--- config.mk ---
export PLATFORM = asap7
export DESIGN_NAME = multi_cycle_ctrl
export DESIGN_NICKNAME = d
export VERILOG_FILES = /design/src/rtl/multi_cycle_ctrl.sv
export SDC_FILE = /design/constraint.sdc
export NUM_CORES = 1
export LEC_CHECK = 0
export BUFFER_PORTS_ARGS = -buffer_cell BUFx2_ASAP7_75t_R
export CAP_MARGIN = 20
export CORE_ASPECT_RATIO = 0.8
export CORE_MARGIN = 2
export CORE_UTILIZATION = 47
export CORNER = WC
export DETAILED_ROUTE_END_ITERATION = 8
export PLACE_DENSITY = 0.83
export SLEW_MARGIN = 30
export SYNTH_ARGS = -nofsm -noshare
export SYNTH_HDL_FRONTEND = slang
export SYNTH_SLANG_ARGS = --single-unit
--- constraint.sdc ---
# times in ps, capacitances in fF
create_clock -name clk -period 470 [get_ports clk]
set_input_delay 0 -clock clk [delete_from_list [all_inputs] [get_ports clk]]
set_output_delay 0 -clock clk [all_outputs]
set_load 1 [all_outputs]
--- src/rtl/multi_cycle_ctrl.sv ---
// multi_cycle_ctrl: Moore FSM control unit for a multi-cycle MIPS-style datapath.
module multi_cycle_ctrl (
  input  logic        clk,
  input  logic        reset,
  input  logic        MIO_ready,
  input  logic [31:0] Inst_in,
  input  logic        zero,
  input  logic        overflow,
  output logic        IorD,
  output logic        IRWrite,
  output logic        MemRead,
  output logic        MemWrite,
  output logic        RegWrite,
  output logic        PCWrite,
  output logic        PCWriteCond,
  output logic        Branch,
  output logic        Sign,
  output logic [1:0]  RegDst,
  output logic [1:0]  DatatoReg,
  output logic [1:0]  ALUSrcA,
  output logic [1:0]  ALUSrcB,
  output logic [1:0]  PCSource,
  output logic [2:0]  ALU_operation,
  output logic [4:0]  state_out
);
  typedef enum logic [4:0] {
    S_IF = 5'd0, S_ID = 5'd1, S_MEM_ADR = 5'd2, S_MEM_RD = 5'd3, S_LW_WB = 5'd4,
    S_MEM_WR = 5'd5, S_R_EX = 5'd6, S_R_WB = 5'd7, S_BEQ = 5'd8, S_J = 5'd9,
    S_I_EX = 5'd10, S_I_WB = 5'd11, S_LUI = 5'd12, S_JAL = 5'd13, S_BNE = 5'd14
  } state_t;
  state_t state, next;
  logic ovf_q, r_ok, i_sign, arith;
  logic [2:0] r_alu, i_alu;
  logic [5:0] op, funct;
  logic unused_ok;
  assign op = Inst_in[31:26];
  assign funct = Inst_in[5:0];
  assign unused_ok = ^{zero, Inst_in[25:6]};
  assign state_out = state;
  always_comb begin
    r_ok = 1'b1;
    r_alu = 3'b010;
    case (funct)
      6'b100000: r_alu = 3'b010;
      6'b100010: r_alu = 3'b110;
      6'b100100: r_alu = 3'b000;
      6'b100101: r_alu = 3'b001;
      6'b100110: r_alu = 3'b011;
      6'b100111: r_alu = 3'b100;
      6'b101010: r_alu = 3'b111;
      default:   r_ok = 1'b0;
    endcase
  end
  assign i_alu = op == 6'b001010 ? 3'b111 :
                 op == 6'b001100 ? 3'b000 :
                 op == 6'b001101 ? 3'b001 :
                 op == 6'b001110 ? 3'b011 : 3'b010;
  assign i_sign = op == 6'b001000 || op == 6'b001010;
  // only signed add/sub forms can trap; the flag suppresses the writeback
  assign arith = state == S_R_EX ? (funct == 6'b100000 || funct == 6'b100010) : op == 6'b001000;
  always_ff @(posedge clk) begin
    if (reset) begin
      state <= S_IF;
      ovf_q <= 1'b0;
    end else begin
      state <= next;
      if (state == S_R_EX || state == S_I_EX) ovf_q <= overflow & arith;
    end
  end
  always_comb begin
    next = S_IF;
    case (state)
      S_IF:      next = MIO_ready ? S_ID : S_IF;
      S_ID:
        case (op)
          6'b000000: next = r_ok ? S_R_EX : S_IF;
          6'b100011, 6'b101011: next = S_MEM_ADR;
          6'b000100: next = S_BEQ;
          6'b000101: next = S_BNE;
          6'b000010: next = S_J;
          6'b000011: next = S_JAL;
          6'b001000, 6'b001010, 6'b001100, 6'b001101, 6'b001110: next = S_I_EX;
          6'b001111: next = S_LUI;
          default:   next = S_IF;
        endcase
      S_MEM_ADR: next = op == 6'b101011 ? S_MEM_WR : S_MEM_RD;
      S_MEM_RD:  next = MIO_ready ? S_LW_WB : S_MEM_RD;
      S_MEM_WR:  next = MIO_ready ? S_IF : S_MEM_WR;
      S_R_EX:    next = S_R_WB;
      S_I_EX:    next = S_I_WB;
      default:   next = S_IF;
    endcase
  end
  always_comb begin
    IorD = 1'b0;
    IRWrite = 1'b0;
    MemRead = 1'b0;
    MemWrite = 1'b0;
    RegWrite = 1'b0;
    PCWrite = 1'b0;
    PCWriteCond = 1'b0;
    Branch = 1'b0;
    Sign = 1'b0;
    RegDst = 2'b00;
    DatatoReg = 2'b00;
    ALUSrcA = 2'b00;
    ALUSrcB = 2'b00;
    PCSource = 2'b00;
    ALU_operation = 3'b000;
    case (state)
      S_IF: begin
        MemRead = 1'b1;
        IRWrite = MIO_ready;
        ALUSrcB = 2'b01;
        ALU_operation = 3'b010;
        PCWrite = 1'b1;
      end
      S_ID: begin
        ALUSrcB = 2'b11;
        Sign = 1'b1;
        ALU_operation = 3'b010;
      end
      S_MEM_ADR: begin
        ALUSrcA = 2'b01;
        ALUSrcB = 2'b10;
        Sign = 1'b1;
        ALU_operation = 3'b010;
      end
      S_MEM_RD: begin
        IorD = 1'b1;
        MemRead = 1'b1;
      end
      S_LW_WB: begin
        DatatoReg = 2'b01;
        RegWrite = 1'b1;
      end
      S_MEM_WR: begin
        IorD = 1'b1;
        MemWrite = 1'b1;
      end
      S_R_EX: begin
        ALUSrcA = 2'b01;
        ALU_operation = r_alu;
      end
      S_R_WB: begin
        RegDst = 2'b01;
        RegWrite = ~ovf_q;
      end
      S_I_EX: begin
        ALUSrcA = 2'b01;
        ALUSrcB = 2'b10;
        Sign = i_sign;
        ALU_operation = i_alu;
      end
      S_I_WB:    RegWrite = ~ovf_q;
      S_BEQ, S_BNE: begin
        ALUSrcA = 2'b01;
        ALU_operation = 3'b110;
        PCWriteCond = 1'b1;
        PCSource = 2'b01;
        Branch = state == S_BEQ;
      end
      S_J: begin
        PCSource = 2'b10;
        PCWrite = 1'b1;
      end
      S_JAL: begin
        PCSource = 2'b10;
        PCWrite = 1'b1;
        RegDst = 2'b10;
        DatatoReg = 2'b11;
        RegWrite = 1'b1;
      end
      S_LUI: begin
        DatatoReg = 2'b10;
        RegWrite = 1'b1;
      end
      default: ;
    endcase
  end
endmodule

==> results of run 1 <==
-- worst min-delay path, stage by stage --
cell and delay (ps):
BUFx2 19, BUFx2 27, AOI21x1 18, OA21x2 27
-- stage by stage --
stage,total power [mW],area [sq um]
2_1_floorplan,0.0240,14.9
3_3_place_gp,0.0290,18.0
3_5_place_dp,0.0294,18.0
4_1_cts,0.0398,18.4
5_1_grt,0.0412,18.4
6_report,0.0397,18.4
-- cells by family (layout without fill, tap and decap cells) --
group / Yosys count / count (layout) / share of synthesized area (%)
buffers and inverters: 30 / 65 / 14.6
XOR/XNOR: 4 / 4 / 4.40
flip-flops: 5 / 5 / 9.78
AND/OR/NAND/NOR: 62 / 62 / 38.4
other: 1 / 2 / 0.294
AO/OA/AOI/OAI: 45 / 45 / 32.6
-- cell usage in the layout (no fill, tap or decap), types with 2 or more instances in the layout --
cell type  netlist  layout
BUFx6f           4       2
AND4x1           7       7
BUFx2            9      48
AND2x2          12      12
TIELOx1          1       2
DFFHQNx1         5       5
XOR2x2           2       2
NAND2x1          4       4
NOR2x1           7       7
INVx1           12      12
AOI211x1         2       2
OA211x2          4       4
OA21x2          13      13
AOI22x1          2       2
AND3x1          23      23
OR3x1            5       5
AO21x1          14      14
AOI21x1          3       3
INVx4            2       2
AO32x1           3       3
OAI21x1          3       3
-- what timing repair did --
item | CTS | global route
endpoints found under the setup margin | 0 | 0
endpoints found under the hold margin | 3 | 0
hold buffers | 1 | 0
-- area by class of cell --
cell class | count | area [sq um] | share of cell area, %
multi-input cells | 111 | 11.2 | 61.1
repair buffers | 46 | 3.50 | 19.0
flip-flops and latches | 5 | 1.46 | 7.94
well taps | 36 | 1.05 | 5.71
inverters | 15 | 0.758 | 4.13
clock buffers | 4 | 0.292 | 1.59
tie cells | 2 | 0.0875 | 0.476
-- per-layer routing --
metal	up-vias	global-route usage (%)	routed length (um)
M1	581	-	-
M3	121	9.97	171
M7	-	0	0
M5	0	2.55	29
M6	0	0	0
M2	735	11.6	154
M4	25	0.891	37
-- state kept, by name, summed over array words and instances, names as in the netlist --
| register | cells |
|---|---|
| state_out | 4 |
| ovf_q | 1 |
-- path summary, 6_finish.rpt --
| kind | start | end | slack [ps] | cells past startpoint |
|---|---|---|---|---|
| worst min register to register | ovf_q | ovf_q | 136 | 2 |
| worst min-delay path | reset | state_out[3] | 19 | 4 |
| worst max-delay path | state_out[3] | ALU_operation[0] | 52 | 6 |
| worst max register to register | state_out[3] | ovf_q | 89 | 5 |
-- power groups by stage --
stage / logic (mW) / clock network (mW) / registers (mW)
floorplan: 0.0132 / 0 / 0.0108
global placement: 0.0181 / 0 / 0.0110
detailed placement: 0.0184 / 0 / 0.0110
CTS: 0.0185 / 0.0106 / 0.0107
global route: 0.0194 / 0.0111 / 0.0107
finish: 0.0184 / 0.0106 / 0.0107
==> reports/results.ini, run 1 <==
[timing]
fin_skew_ps = 2.51
tightest_slew_ps = 152
fmax_mhz = 2390
worst_hold_slack_ps = 19.4
period_share_pct = 89.0
fin_ws_ps = 51.6
finalHoldViolCount = 0
tns_ps = 0
rsz0062_at_grt = no
relSlewSlack_pct = 52.6
setup_viol = 0
slew_viol_final = 0
min_period_ps = 418

[clock_tree]
ctsResizeCount = 0
h-tree-depth = 1
cts_tree = built
cts_root_buffer = BUFx2
cts.sinks = 5
cts_setup_buffers = 0
cts_buffer_depth = 2
cts_made_buffers = 3
insertion_delay_ps = 52
clkSlewWorstSetupHoldPaths_ps = 19

[critical_path]
arrival_ps = 418
cp-start-kind = flip-flop
cp_top_family = simple AND/OR/NAND/NOR gates
crit_type = reg2out
crit_required_ps = 470
cp_num_buf_inv = 2
path_max_fanout = 11
cpPeakStageDelay_ps = 133
endpoint_kind = output pin
critPathSlowestCell = DFFHQNx1
crit_chain = INVx2 -> AND2x2 -> AND3x1 -> AND4x1 -> AO21x1 -> BUFx2

[finish]
fillerInstances = 191
nNetsFinal = 221
utilization_pct = 60.9
syn2layout_area_growth_pct = 23.3
layout.cells.non_filler = 219
drive_gt1_share_pct = 48.1
antenna_cells = 0

[die]
die_w_um = 10.3
ioPinCount = 64
die_y_um = 9.04
die_area_sq_um = 93.0
start_util_pct = 49.4
rows = 18
core_area_sq_um = 30.2

[min_path]
hp-class = in2reg

[synthesis]
yosysMostFrequentCell = AND3x1
synth_commonest_cells = AND3x1 (23), AO21x1 (14), OA21x2 (13), AND2x2 (12), INVx1 (12)
postSynthAreaPerCell_sq_um = 0.101
synth_seq_area_share_pct = 9.78
synth_cells = 147
async_flop_share_pct = 0
netlist_area_sq_um = 14.9
synth.area.top_cells = AND3x1 (14%), DFFHQNx1 (9.8%), OA21x2 (8.9%)
synth_top_cell_area_share_pct = 13.5
synth_warnings = 1
yosysTopAreaCell = AND3x1
synthFlopType = DFFHQNx1
synth_seq_cells = 5
ys_types = 30

[grt]
grt_pass1_vias = 1343
grt_util_all_layers_pct = 5.15
grt_first_pass_wirelength_um = 642
overflow = 0
grt_start_max_net_pins = 13

[power_and_ir_drop]
p_int_mw = 0.0261
seqPwrFrac_pct = 27.0
irDropWorstVdd_mv = 0.504
clockPowerShare_pct = 26.7
switching_share_pct = 33.7
p_leak_nw = 272
combPwrFrac_pct = 46.4
pwr_density_cell_nw_per_um2 = 2160
switchingPower_mw = 0.0134

[outcome]
status = complete, no violations

[detailed_routing]
drt_iter0_drc = 31
totalWireLength_um = 393
ant_nets = 0
avgViaCountPerCell = 6.68
route.detailed.drc = 0
vias = 1462
wire_per_inst_um = 1.79
drtPass1Iterations = 3

[placement]
dp.final_hpwl_um = 342
pre_cts_slack_ps = 86.6
placedCellCount = 214
port_buffers = 40
place_congestion = 0.505

[flow_run]
maxCapViolations = 0

No activity file was read; power rests on OpenSTA's default activity.
==> inputs of run 2 (changes only) <==
Settings changed: GPL_TIMING_DRIVEN from default to 0.
Clock period 470 ps to 450 ps, I/O delays scaled along.
==> run 2 against run 1 <==
Against the previous run:
- cell area increased by 4.5%
- register-to-register slack barely moved
- combinational power up 10%
- largest power group unchanged
- critical path depth stayed put
==> reports/results.ini, run 2 (synthesis gave the netlist of run 1 again) <==
[detailed_routing]
wl_m4_um = 36
ant_nets = 0
totalWireLength_um = 417
drt_iter0_drc = 35
top_layer_used = M5
wire_per_inst_um = 1.83
m3_length_um = 196
avgViaCountPerCell = 6.52
drtPass1Iterations = 4
drt-m2-wl_um = 160
route.detailed.drc = 0
vias = 1487

[placement]
port_buffers = 39
dp.final_hpwl_um = 358
place_congestion = 0.501
placedCellCount = 223
placed_area_sq_um = 18.8

[critical_path]
crit_chain = BUFx2 -> AND2x2 -> AND3x1 -> AND4x1 -> AO21x1 -> BUFx2
path_max_fanout = 10
reg2reg_slack_ps = 90
cpPeakStageDelay_ps = 90
crit_required_ps = 450
crit_path_start = state_out[0]
crit_type = reg2out
endpoint = ALU_operation[0]
r2r-end = ovf_q
arrival_ps = 392
cp_top_family = simple AND/OR/NAND/NOR gates
critPathSlowestCell = DFFHQNx1
r2r-start = state_out[3]
crit_top_cell = BUFx2
cp_num_buf_inv = 2
reg2reg_depth = 7
critical_path_depth = 6
cp-start-kind = flip-flop
endpoint_kind = output pin

[clock_tree]
insertion_delay_ps = 52
cts_tree = built
cts_setup_buffers = 0
ctsResizeCount = 0
cts.sinks = 5
holdBufCountCts = 1
cts_buffer_depth = 2
clkSlewWorstSetupHoldPaths_ps = 19
cts_root_buffer = BUFx2
cts_made_buffers = 3
h-tree-depth = 1

[finish]
antenna_cells = 0
stdcell_area_sq_um = 19.2
syn2layout_area_growth_pct = 28.9
largest_reg_flops = 4
layout_commonest_cell = BUFx2
regArea_sq_um = 1.46
multi_input_area_sq_um = 11.2
mostFrequentLayoutCells = BUFx2 (53), AND3x1 (23), AO21x1 (14)
nNetsFinal = 230
drive_gt1_share_pct = 50.5
fillerInstances = 171
layout.cells.non_filler = 228

[outcome]
status = complete, no violations

[timing]
slew_viol_final = 0
tightest_slew_ps = 67.2
finalHoldViolCount = 0
period_share_pct = 87.1
fmax_mhz = 2550
rsz0062_at_grt = no
fin_skew_ps = 2.34
tns_ps = 0
setup_viol = 0
relSlewSlack_pct = 79.0
min_period_ps = 392

[min_path]
hp-class = in2reg
worstHoldStart = reset

[die]
rows = 18
start_util_pct = 49.4
die_w_um = 10.3
core_area_sq_um = 30.2
die_y_um = 9.04
die_area_sq_um = 93.0
ioPinCount = 64

[power_and_ir_drop]
p_leak_nw = 298
pwr_density_cell_nw_per_um2 = 2210
irDropWorstVdd_mv = 0.653

[grt]
grt_pass1_vias = 1398
grt_util_all_layers_pct = 5.37
grt_start_max_net_pins = 11
grt_first_pass_wirelength_um = 677
overflow = 0

[flow_run]
maxCapViolations = 0

run 2: cell types whose count changed in the layout (fill, tap and decap cells not counted), sizes merged:
cell  change
BUF       +9
run 2: worst min-delay path by stage:
stage                   end  depth (start not counted)
3_5_place_dp   state_out[1]                          3
5_1_grt        state_out[1]                          4
4_1_cts        state_out[1]                          4
3_3_place_gp   state_out[1]                          3
2_1_floorplan  state_out[1]                          2
6_report       state_out[1]                          4
run 2: cell type report:
class	count	area share, %
tie	2	0.456
buffer	15	7.37
inverter	15	3.95
clock buffer	4	1.52
multi-input combinational	111	58.5
sequential	5	7.59
timing repair buffer	40	15.2
tap	36	5.47
run 2: layer usage:
metal	global-route usage (%)	vias to the layer above
M6	0	0
M5	1.81	0
M7	0	-
M3	11.0	107
M1	-	599
M2	12.0	760
M4	1.02	21
run 2: power by group:
part,total [mW],internal [mW],switching [mW]
clock network,0.0111,0.00692,0.00418
logic,0.0203,0.0101,0.00991
registers,0.0110,0.0108,0.000205
run 2: through the flow:
stage,power (mW),hold WS [ps],worst slack (ps),utilization [%]
after floorplan,0.0250,20.0,103,-
after global placement,0.0311,53.9,92.0,62.4
after detailed placement,0.0314,56.7,88.3,62.4
after CTS,0.0424,22.1,61.9,63.6
after global routing,0.0440,24.3,51.1,63.6
final,0.0424,22.8,58.0,63.6
run 2: worst min-delay path, delay by kind of cell:
family | cells | cell delay, ps
AO/OA/AOI/OAI | 2 | 47
buffers and inverters | 2 | 47
==> inputs of run 3 (changes only) <==
==> constraint.sdc (replaced) <==
# times in ps, capacitances in fF
create_clock -name clk -period 450 [get_ports clk]
set_input_delay 22.5 -clock clk [delete_from_list [all_inputs] [get_ports clk]]
set_output_delay 22.5 -clock clk [all_outputs]
set_load 1 [all_outputs]
==> run 3 against run 2 <==
Against the previous run:
- setup slack lost 23 ps
- clock power is essentially flat
- final cell count shrank 0.44%
- sequential share of layout area is essentially flat
- hold slack lost 1.6 ps
- die area is the same
- sequential cell count is the same
- first-iteration DRC count shrank 46%
- clock skew grew 0.22 ps
- sequential power is essentially flat
- power is essentially flat
- critical endpoint unchanged
==> reports/results.ini, run 3 (synthesis gave the netlist of run 1 again) <==
[timing]
relSlewSlack_pct = 79.7
fmax_mhz = 2410
fin_skew_ps = 2.56
period_share_pct = 92.2
tightest_slew_ps = 65.0
finalHoldViolCount = 0
slew_viol_final = 0
setup_viol = 0
tns_ps = 0
min_period_ps = 415
rsz0062_at_grt = no

[critical_path]
crit_required_ps = 428
crit_path_start = state_out[0]
r2r-start = state_out[3]
cp-start-kind = flip-flop
critPathSlowestCell = DFFHQNx1
path_max_fanout = 10
cpPeakStageDelay_ps = 90
endpoint_kind = output pin
arrival_ps = 392
cp_num_buf_inv = 2
cp_top_family = simple AND/OR/NAND/NOR gates
reg2reg_slack_ps = 88
crit_chain = BUFx2 -> AND2x2 -> AND3x1 -> AND4x1 -> AO21x1 -> BUFx2
crit_top_cell = BUFx2
crit_type = reg2out

[die]
die_area_sq_um = 93.0
ioPinCount = 64
rows = 18
start_util_pct = 49.4
die_y_um = 9.04
die_w_um = 10.3
core_area_sq_um = 30.2

[finish]
fillerInstances = 172
mostFrequentLayoutCells = BUFx2 (52), AND3x1 (23), AO21x1 (14)
largest_reg_flops = 4
nNetsFinal = 229
drive_gt1_share_pct = 50.3
regArea_sq_um = 1.46
antenna_cells = 0
layout_commonest_cell = BUFx2
stdcell_area_sq_um = 19.1
multi_input_area_sq_um = 11.2
syn2layout_area_growth_pct = 28.4

[detailed_routing]
vias = 1496
drtPass1Iterations = 2
avgViaCountPerCell = 6.59
wire_per_inst_um = 1.84
route.detailed.drc = 0
totalWireLength_um = 418
ant_nets = 0
drt_iter0_drc = 19

[clock_tree]
cts_root_buffer = BUFx2
h-tree-depth = 1
cts.sinks = 5
ctsResizeCount = 0
cts_setup_buffers = 0
holdBufCountCts = 0
insertion_delay_ps = 53
cts_buffer_depth = 2
cts_made_buffers = 3
cts_tree = built
clkSlewWorstSetupHoldPaths_ps = 20

[placement]
dp.final_hpwl_um = 358
port_buffers = 39
place_congestion = 0.501
placed_area_sq_um = 18.8

[power_and_ir_drop]
irDropWorstVdd_mv = 0.655
pwr_density_cell_nw_per_um2 = 2220
p_leak_nw = 297

[grt]
grt_util_all_layers_pct = 5.36
grt_start_max_net_pins = 11
grt_first_pass_wirelength_um = 676
grt_pass1_vias = 1400
overflow = 0

[outcome]
status = complete, no violations

[min_path]
worstHoldStart = reset
hp-class = in2reg

[flow_run]
maxCapViolations = 0

==> run 3: cell count changes in the layout (fill, tap and decap cells not counted), sizes merged <==
cell  before  now
BUF       59   58
==> run 3: path summary, 6_finish.rpt <==
path,endpoint,depth (start not counted)
min reg2reg,state_out[1],4
max,ALU_operation[0],6
max reg2reg,ovf_q,7
min,state_out[1],3
==> run 3: metrics by stage <==
step,cells,worst slack [ps],power (mW),util [%],hold slack (ps)
final,227,35.2,0.0424,63.4,21.2
after global routing,227,28.6,0.0439,63.4,23.6
after CTS,227,39.4,0.0423,63.4,21.9
after detailed placement,223,88.3,0.0314,62.4,79.2
after global placement,223,92.0,0.0311,62.4,76.4
after floorplan,148,103,0.0250,-,42.5
==> run 3: layer usage <==
metal	up-vias	track usage, %	routed length [um]
M7	-	0	0
M4	23	1.02	34
M3	102	11.1	195
M6	0	0	0
M5	0	1.76	23
M2	774	11.9	165
M1	597	-	-
==> run 3: tightest hold or removal path, delay by kind of cell <==
kind | cells | cell delay, ps
AOI/OAI and AO/OA | 2 | 47
buffers and inverters | 1 | 24
==> run 3: layout make-up <==
class | count | share of cell area [%]
buffer | 15 | 7.39
inverter | 15 | 3.96
multi-input combinational | 111 | 58.7
timing repair buffer | 39 | 14.9
sequential | 5 | 7.62
tie | 2 | 0.457
tap | 36 | 5.49
clock buffer | 4 | 1.52
==> run 3: report_power, final <==
group | leakage, nW | switching [mW] | internal (mW)
registers | 12.9 | 0.000206 | 0.0108
clock network | 3.77 | 0.00436 | 0.00692
logic | 280 | 0.00986 | 0.00999
